`src/rtl/axi_sum_accumulator.sv`:
```
// axi_sum_accumulator: sums LEN consecutive 16-bit input beats into one saturating ACC_W-bit total
// and presents it with an overflow flag on a valid/ready output.
module axi_sum_accumulator #(
    parameter int LEN   = 4,
    parameter int ACC_W = 24
) (
    input  logic             clk,
    input  logic             rst,
    input  logic [15:0]      s_axis_data,
    input  logic             s_axis_valid,
    output logic             s_axis_ready,
    output logic [ACC_W-1:0] m_axis_data,
    output logic             m_axis_valid,
    input  logic             m_axis_ready,
    output logic             m_axis_ovf
);
    localparam int CW = LEN > 1 ? $clog2(LEN) : 1;

    typedef enum logic {ACCUM, OUTPUT} state_t;

    state_t           state_q, state_d;
    logic [ACC_W-1:0] acc_q, acc_d, data_q, data_d;
    logic [CW-1:0]    cnt_q, cnt_d;
    logic             ovf_q, ovf_d, movf_q, movf_d;
    logic [ACC_W:0]   sum;
    logic             carry;
    logic [ACC_W-1:0] sat;

    always_comb begin
        sum     = {1'b0, acc_q} + (ACC_W+1)'(s_axis_data);
        // an earlier saturation in this packet pins the result at full scale
        carry   = sum[ACC_W] | ovf_q;
        sat     = carry ? '1 : sum[ACC_W-1:0];
        state_d = state_q;
        acc_d   = acc_q;
        cnt_d   = cnt_q;
        ovf_d   = ovf_q;
        data_d  = data_q;
        movf_d  = movf_q;
        case (state_q)
            ACCUM: if (s_axis_valid) begin
                if (cnt_q == CW'(LEN-1)) begin
                    data_d  = sat;
                    movf_d  = carry;
                    state_d = OUTPUT;
                end else begin
                    acc_d = sat;
                    cnt_d = cnt_q + 1'b1;
                    ovf_d = carry;
                end
            end
            OUTPUT: if (m_axis_ready) begin
                state_d = ACCUM;
                acc_d   = '0;
                cnt_d   = '0;
                ovf_d   = 1'b0;
            end
            default: state_d = ACCUM;
        endcase
    end

    always_ff @(posedge clk or posedge rst) begin
        if (rst) begin
            state_q <= ACCUM;
            acc_q   <= '0;
            cnt_q   <= '0;
            ovf_q   <= 1'b0;
            data_q  <= '0;
            movf_q  <= 1'b0;
        end else begin
            state_q <= state_d;
            acc_q   <= acc_d;
            cnt_q   <= cnt_d;
            ovf_q   <= ovf_d;
            data_q  <= data_d;
            movf_q  <= movf_d;
        end
    end

    assign s_axis_ready = state_q == ACCUM;
    assign m_axis_valid = state_q == OUTPUT;
    assign m_axis_data  = data_q;
    assign m_axis_ovf   = movf_q;
endmodule

```
`config.mk`:
```
export PLATFORM = asap7
export DESIGN_NAME = axi_sum_accumulator
export DESIGN_NICKNAME = d
export VERILOG_FILES = /design/src/rtl/axi_sum_accumulator.sv
export SDC_FILE = /design/constraint.sdc
export NUM_CORES = 1
export LEC_CHECK = 0
export ABC_CLOCK_PERIOD_IN_PS = 810
export BUFFER_PORTS_ARGS = -buffer_cell BUFx3_ASAP7_75t_R
export CAP_MARGIN = 20
export CORE_AREA = 1 1 12.4 12.6
export CORNER = WC
export DETAILED_ROUTE_END_ITERATION = 16
export DIE_AREA = 0 0 13.4 13.6
export GPL_TIMING_DRIVEN = 0
export HOLD_SLACK_MARGIN = 2.0
export PLACE_DENSITY = 0.67
export SYNTH_ARGS = -nofsm -noshare
export SYNTH_HDL_FRONTEND = slang
export SYNTH_SLANG_ARGS = --single-unit
export TNS_END_PERCENT = 100
```
`constraint.sdc`:
```
# times in ps, capacitances in fF
create_clock -name clk -period 810 [get_ports clk]
set_input_delay 40.5 -clock clk [delete_from_list [all_inputs] [get_ports clk]]
set_output_delay 40.5 -clock clk [all_outputs]
set_load 10 [all_outputs]
```
`asap7_excerpts/config.mk`:
```
# From asap7/config.mk (excerpt)
# The design's config.mk overrides what is set with ?=.
export DONT_USE_CELLS          = *x1p*_ASAP7* *xp*_ASAP7*
export DONT_USE_CELLS          += SDF* ICG*
export PLACE_DENSITY ?= 0.60
export MIN_ROUTING_LAYER       ?= M2
export MIN_CLK_ROUTING_LAYER   ?= M4
export MAX_ROUTING_LAYER       ?= M7
```
`asap7_excerpts/tech.lef`:
```
# From asap7/lef/asap7_tech_1x_201209.lef (excerpt)
LAYER M2
  TYPE ROUTING ;
  DIRECTION HORIZONTAL ;
  WIDTH 0.018 ;
  PITCH 0.045 0.036 ;
END M2
LAYER M3
  TYPE ROUTING ;
  DIRECTION VERTICAL ;
  PITCH 0.036 ;
  WIDTH 0.018 ;
END M3
LAYER M4
  TYPE ROUTING ;
  DIRECTION HORIZONTAL ;
  PITCH 0.048 ;
  WIDTH 0.024 ;
END M4
LAYER M5
  TYPE ROUTING ;
  DIRECTION VERTICAL ;
  PITCH 0.048 ;
  WIDTH 0.024 ;
END M5
LAYER M6
  TYPE ROUTING ;
  DIRECTION HORIZONTAL ;
  PITCH 0.064 ;
  WIDTH 0.032 ;
END M6
LAYER M7
  TYPE ROUTING ;
  DIRECTION VERTICAL ;
  PITCH 0.064 ;
  WIDTH 0.032 ;
  TYPE ROUTING ;
  DIRECTION VERTICAL ;
END M7
# From asap7/lef/asap7sc7p5t_28_R_1x_220121a.lef (excerpt)
SITE asap7sc7p5t
  CLASS CORE ;
  SIZE 0.054 BY 0.270 ;
END asap7sc7p5t
```
`asap7_excerpts/setRC.tcl`:
```
# From asap7/setRC.tcl (excerpt)
# Resistance in kohm and capacitance in fF, per um of wire. Final timing uses extracted values instead.
set_layer_rc -layer M2 -resistance 4.62311E-02 -capacitance 1.84542E-01
set_layer_rc -layer M3 -resistance 3.63251E-02 -capacitance 1.53955E-01
set_layer_rc -layer M4 -resistance 2.03083E-02 -capacitance 1.89434E-01
set_layer_rc -layer M5 -resistance 1.93005E-02 -capacitance 1.71593E-01
set_layer_rc -layer M6 -resistance 1.18619E-02 -capacitance 1.76146E-01
set_layer_rc -layer M7 -resistance 1.25311E-02 -capacitance 1.47030E-01
set_wire_rc -signal -resistance 3.23151E-02 -capacitance 1.73323E-01
set_wire_rc -clock -resistance 5.13971E-02 -capacitance 1.44549E-01
```
`asap7_excerpts/cells.lib`:
```
/* Parts of the Liberty data used for synthesis and timing (excerpt, values as in the source).
   Cells: for some kinds of gate, the type with the most instances after synthesis of the first run.
   Some cells of the worst setup path after synthesis of the first run are included. Some of that
   path's arcs have their delay table, with only the index points near the path's slews and loads.
   Of an arc's conditions, only those that set its delay on the path are kept. Units and nominal
   conditions, the same in each file, are given once. Other cells, attributes and tables are
   omitted. */
/* asap7/lib/NLDM/asap7sc7p5t_AO_RVT_SS_nldm_211120.lib.gz */
library (asap7sc7p5t_AO_RVT_SS_nldm_211120) {
  delay_model : table_lookup;
  capacitive_load_unit (1,ff);
  leakage_power_unit : "1pW";
  time_unit : "1ps";
  voltage_unit : "1V";
  nom_temperature : 100;
  nom_voltage : 0.63;
  operating_conditions (PVT_0P63V_100C) {
    process : 1;
    temperature : 100;
    voltage : 0.63;
  }
  cell (AO21x1_ASAP7_75t_R) {
    area : 0.08748;
    leakage_power () {
      value : 1595.57;
    }
    pin (Y) {
      direction : output;
      function : "(A1 * A2) + (B)";
      max_capacitance : 46.08;
    }
    pin (A1) {
      direction : input;
      capacitance : 0.514506;
    }
    pin (A2) {
      direction : input;
      capacitance : 0.528252;
    }
    pin (B) {
      direction : input;
      capacitance : 0.529141;
    }
  }
}
/* asap7/lib/NLDM/asap7sc7p5t_INVBUF_RVT_SS_nldm_220122.lib.gz */
library (asap7sc7p5t_INVBUF_RVT_SS_nldm_211120) {
  lu_table_template (delay_template_7x7_x1) {
    variable_1 : input_net_transition;
    variable_2 : total_output_net_capacitance;
  }
  cell (BUFx6f_ASAP7_75t_R) {
    area : 0.1458;
    pin (Y) {
      direction : output;
      function : "A";
      max_capacitance : 184.32;
      timing () {
        related_pin : "A";
        timing_sense : positive_unate;
        timing_type : combinational;
        cell_fall (delay_template_7x7_x1) {
          index_1 ("40, 80, 160");
          index_2 ("5.76, 11.52");
          values ( \
            "39.0962, 44.7122", \
            "49.4843, 55.4354", \
            "63.2342, 69.599" \
          );
        }
      }
    }
    pin (A) {
      direction : input;
      capacitance : 1.11924;
    }
  }
  cell (INVx1_ASAP7_75t_R) {
    area : 0.04374;
    leakage_power () {
      value : 707.158;
    }
    pin (Y) {
      direction : output;
      function : "!A";
      max_capacitance : 46.08;
    }
    pin (A) {
      direction : input;
      capacitance : 0.578766;
    }
  }
}
/* asap7/lib/NLDM/asap7sc7p5t_OA_RVT_SS_nldm_211120.lib.gz */
library (asap7sc7p5t_OA_RVT_SS_nldm_211120) {
  lu_table_template (delay_template_7x7_x1) {
    variable_1 : input_net_transition;
    variable_2 : total_output_net_capacitance;
  }
  cell (OA21x2_ASAP7_75t_R) {
    area : 0.10206;
    leakage_power () {
      value : 2495.68;
    }
    pin (Y) {
      direction : output;
      function : "(A1 * B) + (A2 * B)";
      max_capacitance : 92.16;
    }
    pin (A1) {
      direction : input;
      capacitance : 0.513005;
    }
    pin (A2) {
      direction : input;
      capacitance : 0.542924;
    }
    pin (B) {
      direction : input;
      capacitance : 0.531608;
    }
  }
  cell (OAI21x1_ASAP7_75t_R) {
    area : 0.11664;
    pin (Y) {
      direction : output;
      function : "(!A1 * !A2) + (!B)";
      max_capacitance : 46.08;
      timing () {
        related_pin : "A1";
        timing_sense : negative_unate;
        timing_type : combinational;
        cell_fall (delay_template_7x7_x1) {
          index_1 ("40, 80, 160");
          index_2 ("5.76, 11.52");
          values ( \
            "42.3568, 67.5714", \
            "52.2025, 78.2571", \
            "67.7813, 97.8503" \
          );
        }
      }
    }
    pin (A1) {
      direction : input;
      capacitance : 1.02824;
    }
    pin (A2) {
      direction : input;
      capacitance : 0.874367;
    }
    pin (B) {
      direction : input;
      capacitance : 1.16756;
    }
  }
}
/* asap7/lib/NLDM/asap7sc7p5t_SEQ_RVT_SS_nldm_220123.lib */
library (asap7sc7p5t_SEQ_RVT_SS_nldm_220123) {
  lu_table_template (delay_template_7x7) {
    variable_1 : input_net_transition;
    variable_2 : total_output_net_capacitance;
  }
  cell (DFFASRHQNx1_ASAP7_75t_R) {
    area : 0.37908;
    leakage_power () {
      value : 4004.39;
    }
    pin (QN) {
      direction : output;
      function : "IQN";
      max_capacitance : 46.08;
      timing () {
        related_pin : "CLK";
        timing_sense : non_unate;
        timing_type : rising_edge;
        cell_rise (delay_template_7x7) {
          index_1 ("5, 10");
          index_2 ("0.72, 1.44, 2.88, 5.76");
          values ( \
            "75.4111, 83.5419, 97.0244, 119.339", \
            "77.2531, 85.3986, 98.8772, 121.191" \
          );
        }
      }
    }
    pin (CLK) {
      direction : input;
      capacitance : 0.433982;
    }
    pin (D) {
      direction : input;
      capacitance : 0.527811;
    }
    pin (RESETN) {
      direction : input;
      capacitance : 0.704025;
    }
    pin (SETN) {
      direction : input;
      capacitance : 1.02641;
    }
    ff (IQN,IQNN) {
      clear : "!SETN";
      clocked_on : "CLK";
      next_state : "!D";
      preset : "!RESETN";
    }
  }
}
/* asap7/lib/NLDM/asap7sc7p5t_SIMPLE_RVT_SS_nldm_211120.lib.gz */
library (asap7sc7p5t_SIMPLE_RVT_SS_nldm_211120) {
  lu_table_template (delay_template_7x7_x1) {
    variable_1 : input_net_transition;
    variable_2 : total_output_net_capacitance;
  }
  cell (FAx1_ASAP7_75t_R) {
    area : 0.20412;
    pin (CON) {
      direction : output;
      function : "(!A * !B) + (!A * !CI) + (!B * !CI)";
      max_capacitance : 46.08;
      timing () {
        related_pin : "CI";
        timing_sense : negative_unate;
        timing_type : combinational;
        when : "(A * !B)";
        cell_fall (delay_template_7x7_x1) {
          index_1 ("20, 40");
          index_2 ("1.44, 2.88");
          values ( \
            "31.3667, 44.2687", \
            "38.2585, 50.8605" \
          );
        }
      }
    }
    pin (SN) {
      direction : output;
      function : "(A * B * !CI) + (A * !B * CI) + (!A * B * CI) + (!A * !B * !CI)";
      max_capacitance : 46.08;
    }
    pin (A) {
      direction : input;
      capacitance : 1.68142;
    }
    pin (B) {
      direction : input;
      capacitance : 1.83977;
    }
    pin (CI) {
      direction : input;
      capacitance : 1.3961;
    }
  }
  cell (NAND2x1_ASAP7_75t_R) {
    area : 0.08748;
    pin (Y) {
      direction : output;
      function : "(!A) + (!B)";
      max_capacitance : 46.08;
      timing () {
        related_pin : "A";
        timing_sense : negative_unate;
        timing_type : combinational;
        cell_rise (delay_template_7x7_x1) {
          index_1 ("20, 40");
          index_2 ("0.72, 1.44, 2.88");
          values ( \
            "20.3222, 25.1208, 34.5319", \
            "27.0473, 32.5429, 42.1174" \
          );
        }
      }
    }
    pin (A) {
      direction : input;
      capacitance : 0.924899;
    }
    pin (B) {
      direction : input;
      capacitance : 0.924444;
    }
  }
  cell (XNOR2x2_ASAP7_75t_R) {
    area : 0.16038;
    leakage_power () {
      value : 3279.96;
    }
    pin (Y) {
      direction : output;
      function : "(A * B) + (!A * !B)";
      max_capacitance : 92.16;
    }
    pin (A) {
      direction : input;
      capacitance : 0.902191;
    }
    pin (B) {
      direction : input;
      capacitance : 0.858791;
    }
  }
}
```
# Cells and area after synthesis of the first run, for the excerpt's cell types
[synth_cell_usage]
columns = ["lib_cell", "n", "total_area_um2"]
rows = [
  ["INVx1", 59, 2.581],
  ["DFFASRHQNx1", 53, 20.091],
  ["OA21x2", 37, 3.776],
  ["XNOR2x2", 29, 4.651],
  ["AO21x1", 26, 2.274],
  ["OAI21x1", 15, 1.750],
  ["NAND2x1", 12, 1.050],
  ["BUFx6f", 4, 0.583],
  ["FAx1", 1, 0.204],
  ["other types (30)", 179, 19.829],
  ["all cells", 415, 56.789],
]

# Cell delays on the worst setup path before layout of the first run
# No wires, ideal clock.
[synth_path_start]
path_kind = "reg2reg"
launch_clk_at_ps = 0.0
[synth_arcs]
columns = ["lib_cell", "pins", "edge_in_out", "in_slew_ps", "output_load_fF", "arc_delay_ps"]
rows = [
  ["DFFASRHQNx1", "CLK->QN", "rise->rise", 0.0, 2.47, 91.3],
  ["INVx1", "A->Y", "rise->fall", 56.3, 1.44, 27.1],
  ["NAND2x1", "A->Y", "fall->rise", 28.2, 1.39, 27.8],
  ["FAx1", "CI->CON", "rise->fall", 33.1, 1.65, 37.8],
  ["MAJx2", "C->Y", "fall->fall", 58.8, 1.02, 53.5],
  ["OA211x2", "A2->Y", "fall->fall", 17.3, 1.03, 50.0],
  ["OA21x2", "A2->Y", "fall->fall", 22.4, 0.93, 39.1],
  ["OR2x2", "A->Y", "fall->fall", 15.3, 2.67, 42.7],
  ["AOI21x1", "A2->Y", "fall->rise", 23.7, 5.32, 49.1],
  ["OAI21x1", "A1->Y", "rise->fall", 85.1, 6.22, 55.3],
  ["BUFx6f", "A->Y", "fall->fall", 71.2, 8.19, 49.7],
  ["OR3x1", "B->Y", "fall->fall", 23.2, 0.53, 44.8],
  ["OA21x2", "B->Y", "fall->fall", 17.6, 0.52, 26.6],
]
[synth_path_end]
arrival_ps = 594.8
t_required_ps = 797.3
slack_ps = 202.5

==> flow_metrics.env, run 1 <==
export IMPL_cts_tree="built"
export IMPL_netlist_area_um2=56.8
export IMPL_synth_adder_area_share_pct=1.75
export IMPL_rows=42
export IMPL_multi_input_area_um2=32.7
export IMPL_cts_sinks=53
export IMPL_core_area_um2=129
export IMPL_dp_cells=598
export IMPL_cts_buffers_inserted=5
export IMPL_fmax_mhz=1500
export IMPL_die_y_um=13.6
export IMPL_post_synth_cell_area_avg_um2=0.137
export IMPL_finalWorstSetupSlack_ps=145
export IMPL_antenna_cells=0
export IMPL_ios=47
export IMPL_status="complete, no violations"
export IMPL_fp_dieW_um=13.4
export IMPL_tightest_slew_ps=126
export IMPL_num_vias=4177
export IMPL_synth_cell_types=39
export IMPL_drt_initial_drc_count=78
export IMPL_postLayoutCoreUtil_pct=52.2
export IMPL_crit_path_start_kind="register"
export IMPL_synthCells=415
export IMPL_syn2layout_area_growth_pct=18.3
export IMPL_p_leak_uw=0.686
export IMPL_grt_start_max_net_pins=31
export IMPL_hold_class="in2reg"
export IMPL_nets=548
export IMPL_p_per_area_nw_per_um2=7130
export IMPL_synth_comb_area_leader="compound AO/OA/AOI/OAI gates"
export IMPL_finalSetupTns_ps=0
export IMPL_htree_levels=2
export IMPL_synthXorXnorAreaFrac_pct=12.2
export IMPL_cap_violations=0
export IMPL_clk_pin_slew_ps=45
export IMPL_cp_max_fo=10
export IMPL_final_cells=612
export IMPL_period_needed_ps=665
export IMPL_hold_viol=0
export IMPL_mostFrequentLayoutCells="INVx1, DFFASRHQNx1, TIEHIx1"
export IMPL_ys_seq_area_share_pct=35.4
export IMPL_setup_violations=0
export IMPL_drv_slew=0
export IMPL_worstSetupPathType="reg2reg"
export IMPL_worstPathRequired_ps=895
export IMPL_crit_path_end_kind="register"
export IMPL_rsz0062_at_grt="no"
export IMPL_numPortBuffers=46
export IMPL_ys_warn_count=1
export IMPL_place_hpwl_um=943
export IMPL_period_share_pct=82.1
export IMPL_synthFlopType="DFFASRHQNx1"
export IMPL_worstSkewPairLatency_ps=90
export IMPL_grt_pass1_vias=3857
export IMPL_wl_per_cell_um=1.96
export IMPL_cts_buffer_depth=2
export IMPL_fill_cells=709
export IMPL_gr_total_overflow=0
export IMPL_grt_util_all_layers_pct=8.32
export IMPL_grt_first_pass_wirelength_mm=1.91
export IMPL_synth_compound_area_share_pct=27.4
export IMPL_layout_drive_gt1_share_pct=41.5
export IMPL_yosys_area_share_simple_pct=16.2
export IMPL_fin_skew_ps=8.58
export IMPL_regArea_um2=20.1
export IMPL_async_flop_share_pct=100
export IMPL_first_pass_iters=3
export IMPL_r2r_setup_slack_ps=145
export IMPL_synth_seq_cells=53
export IMPL_place_ws_ps=152
export IMPL_start_util_pct=44.2
export IMPL_ir_drop_mv=2.37
export IMPL_routed_wl_mm=1.20
export IMPL_dieArea_um2=182
export IMPL_critical_path_arrival_ps=751
export IMPL_ant_nets=0
export IMPL_drc=0
export IMPL_clockRootBuffer="BUFx4"
export IMPL_final_common_cell="INVx1"
export IMPL_avgViaCountPerCell=6.83
export IMPL_hold_slack_ps=10.8
export IMPL_slew_headroom_pct=60.6
export IMPL_gp_congestion=0.574
-- layer usage --
metal / track usage (%) / wire, um
M7: 0 / 0
M6: 0 / 0
M5: 2.01 / 29
M4: 2.18 / 97
M3: 16.8 / 584
M2: 19.5 / 487
-- cells in the mapped netlist (all sizes together) (12+ instances only) --
cell,count,share of area [%]
AO22,16,3.9
AND2,25,4.0
XNOR2,32,9.1
BUF,15,2.4
OAI21,15,3.1
AOI21,12,2.5
OR2,12,2.0
NAND2,12,1.8
AO21,27,4.2
NOR2,12,1.8
OR3,26,4.0
OA21,37,6.6
DFFASRHQN,53,35
INV,59,4.5
-- where the power goes --
group	total, uW	switching, uW	internal [uW]
Sequential	120	21.0	99.1
Clock	33.7	20.7	13.0
Combinational	325	178	146
-- flip-flops by register name (all words and copies together), names as in the netlist --
name          cells
acc_q            24
cnt_q             2
m_axis_data      24
m_axis_ovf        1
m_axis_valid      1
ovf_q             1
-- critical path, stage by stage, from the launching register on --
cell	delay, ps
DFFASRHQNx1	111
INVx1	29
NAND2x1	29
FAx1	39
MAJx2	56
OA211x2	53
OA21x2	42
OR2x2	45
AOI21x1	57
OAI21x1	65
BUFx6f	57
OR3x1	48
OA21x2	28
-- stage by stage --
step	total power (uW)	instance area [um^2]
after floorplan	392	59.1
after global placement	443	65.5
after CTS	480	67.2
final	479	67.2
after global routing	497	67.2
after detailed placement	446	65.9
-- final timing paths --
path                                  from         endpoint  cells after the start
min reg2reg                m_axis_data[18]  m_axis_data[18]                      1
max                               acc_q[0]  m_axis_data[10]                     12
min                         s_axis_data[0]         acc_q[0]                      3
max reg2reg                       acc_q[0]  m_axis_data[10]                     12
max in group asynchronous              rst        acc_q[22]                      5
min in group asynchronous              rst  m_axis_data[17]                      4
-- area by class of cell --
type / count / share of cell area [%]
plain buffers: 15 / 2.06
flip-flops and latches: 53 / 29.9
multi-input cells: 287 / 48.7
well taps: 84 / 3.65
inverters: 59 / 3.89
clock inverters: 2 / 0.239
tie cells: 53 / 3.45
clock buffers: 6 / 1.02
repair buffers: 53 / 7.12
-- cells by family after synthesis --
family / count (synthesis)
buffers and inverters: 74
other: 1
AND/OR/NAND/NOR: 101
XOR/XNOR: 43
flip-flops: 53
AO/OA/AOI/OAI: 136
adder cells (fa/ha/maj): 7
-- what timing repair did --
action / in CTS / in global routing
hold buffers: 6 / 0
setup buffers: 0 / 0
gates resized for setup: 0 / 0
hold endpoints to repair: 25 / 0
No activity file was read; power rests on OpenSTA's default activity.
==> run 2, diff against run 1 <==
Settings changed: ABC_CLOCK_PERIOD_IN_PS 810 to 548, PLACE_DENSITY 0.67 to 0.7.
Clock period 810 ps to 548 ps, I/O delays scaled along.
==> run 2 against run 1 <==
  * The run now ends with negative setup slack unresolved
  * Die area stayed put
  * Critical path type unchanged
  * Clock skew is 1.6 ps lower
  * Power is 52% higher
  * Non-clock buffer count is 26 higher
  * Highest routed layer unchanged
  * Final cell count is 4.2% higher
  * Global-route usage is 0.43 points higher
  * Worst hold slack worse by 3.6 ps
  * Critical endpoint is now m_axis_data[7]
  * Largest cell class unchanged
  * Register-to-register slack worse by 180 ps
  * Final area is 4.4% higher
  * Sequential cell count stayed put
==> flow_metrics.env, run 2 (same netlist as run 1, synthesis figures left out) <==
export IMPL_grt_util_all_layers_pct=8.74
export IMPL_worstSetupPathType="reg2reg"
export IMPL_fmax_mhz=1700
export IMPL_cts_tree="built"
export IMPL_hold_class="in2async"
export IMPL_drc=0
export IMPL_r2r_setup_slack_ps=-40
export IMPL_worstSkewPairLatency_ps=88
export IMPL_ios=47
export IMPL_layout_drive_gt1_share_pct=44.6
export IMPL_period_needed_ps=588
export IMPL_p_leak_uw=0.767
export IMPL_status="complete, but fails checks"
export IMPL_cts_sinks=53
export IMPL_hold_viol=0
export IMPL_tightest_slew_ps=140
export IMPL_antenna_cells=0
export IMPL_rows=42
export IMPL_num_vias=4296
export IMPL_postLayoutCoreUtil_pct=54.5
export IMPL_critical_path_arrival_ps=671
export IMPL_finalWorstSetupSlack_ps=-39.7
export IMPL_clockRootBuffer="BUFx4"
export IMPL_drv_slew=0
export IMPL_intPower_uw=396
export IMPL_p_seq_share_pct=24.2
export IMPL_finalSetupTns_ps=-1308
export IMPL_gr_total_overflow=0
export IMPL_period_share_pct=107
export IMPL_p_per_area_nw_per_um2=10400
export IMPL_p_sw_uw=330
export IMPL_grt_pass1_vias=3995
export IMPL_ant_nets=0
export IMPL_fill_cells=685
export IMPL_cp_max_fo=5
export IMPL_fp_dieW_um=13.4
export IMPL_rsz0062_at_grt="yes"
export IMPL_htree_levels=2
export IMPL_wl_per_cell_um=1.96
export IMPL_drt_initial_drc_count=64
export IMPL_core_area_um2=129
export IMPL_setup_violations=49
export IMPL_pwr_share_clk_pct=7.1
export IMPL_avgViaCountPerCell=6.73
export IMPL_die_y_um=13.6
export IMPL_cts_buffer_depth=2
export IMPL_nets=574
export IMPL_clk_pin_slew_ps=48
export IMPL_pwr_share_comb_pct=68.7
export IMPL_syn2layout_area_growth_pct=23.5
export IMPL_fin_skew_ps=6.97
export IMPL_grt_first_pass_wirelength_mm=1.99
export IMPL_violations="negative setup slack"
export IMPL_routed_wl_mm=1.25
export IMPL_start_util_pct=44.2
export IMPL_slew_headroom_pct=56.4
export IMPL_crit_path_end_kind="register"
export IMPL_mostFrequentLayoutCells="INVx1, DFFASRHQNx1, TIEHIx1, BUFx3, OA21x2"
export IMPL_cts_buffers_inserted=5
export IMPL_grt_start_max_net_pins=31
export IMPL_cap_violations=0
export IMPL_dieArea_um2=182
export IMPL_crit_path_start_kind="register"
export IMPL_first_pass_iters=4
export IMPL_numPortBuffers=46
export IMPL_gp_congestion=0.571
export IMPL_sw_frac_of_total_pct=45.4
export IMPL_ir_drop_mv=3.31
export IMPL_worstPathRequired_ps=632
export IMPL_final_common_cell="INVx1"
export IMPL_place_hpwl_um=932
run 2: power by group through the flow:
stage,combinational (uW),clock (uW),sequential (uW)
after floorplan,399,0,180
after global placement,475,0,180
after detailed placement,480,0,180
after CTS,497,52.4,177
after global routing,519,54.8,180
final,500,51.6,176
run 2: stage by stage:
| stage | hold WS, ps | instance area, um^2 | instances | power, uW | setup WS [ps] |
|---|---|---|---|---|---|
| 2_1_floorplan | 19.9 | 59.1 | 467 | 579 | -58.5 |
| 3_3_place_gp | 42.8 | 65.6 | 597 | 654 | -112 |
| 3_5_place_dp | 44.1 | 65.9 | 598 | 660 | -117 |
| 4_1_cts | 8.42 | 69.9 | 635 | 726 | -39.8 |
| 5_1_grt | 9.62 | 70.1 | 638 | 753 | -57.0 |
| 6_report | 7.22 | 70.1 | 638 | 727 | -39.7 |
run 2: final timing paths:
kind                            startpoint               to  depth (start not counted)
min reg2reg                m_axis_data[23]  m_axis_data[23]                          1
min                                    rst       m_axis_ovf                          4
min in group clk           s_axis_data[10]        acc_q[10]                          4
max in group asynchronous              rst        acc_q[10]                          5
max reg2reg                       acc_q[0]   m_axis_data[7]                         13
max                               acc_q[0]   m_axis_data[7]                         13
run 2: metal layers:
layer  part of all wire, %  GRT usage, %  wire length (um)
M7                       0             0                 0
M6                       0             0                 0
M5                     2.8          2.12                35
M4                     9.6          1.91               120
M3                      49          18.4               615
M2                      38          19.9               478
run 2: worst max-delay path, stage by stage, from the launching register on:
cell and delay (ps):
DFFASRHQNx1 98, INVx1 25, NAND2x1 30, FAx1 38
MAJx2 54, OA211x2 52, OA21x2 41, OR2x2 39
AOI21x1 30, OAI21x1 24, BUFx3 43, BUFx6f 33
OR3x1 45, OA21x2 28
run 2: timing repair:
| action | CTS | global route |
|---|---|---|
| hold endpoints to repair | 27 | 0 |
| pin swaps | 15 | 5 |
| cloned | 3 | 0 |
| gates resized for setup | 19 | 1 |
| hold buffers | 9 | 0 |
| endpoints found under the setup margin | 50 | 49 |
| setup buffers | 17 | 3 |
run 2: area by class of cell:
| class | count | area, um^2 | share of cell area, % |
|---|---|---|---|
| multi-input combinational | 287 | 32.8 | 46.8 |
| sequential | 53 | 20.1 | 28.6 |
| timing repair buffer | 79 | 7.23 | 10.3 |
| inverter | 59 | 2.61 | 3.72 |
| tap | 84 | 2.45 | 3.49 |
| tie | 53 | 2.32 | 3.30 |
| buffer | 15 | 1.50 | 2.14 |
| clock buffer | 6 | 0.714 | 1.02 |
| clock inverter | 2 | 0.394 | 0.561 |
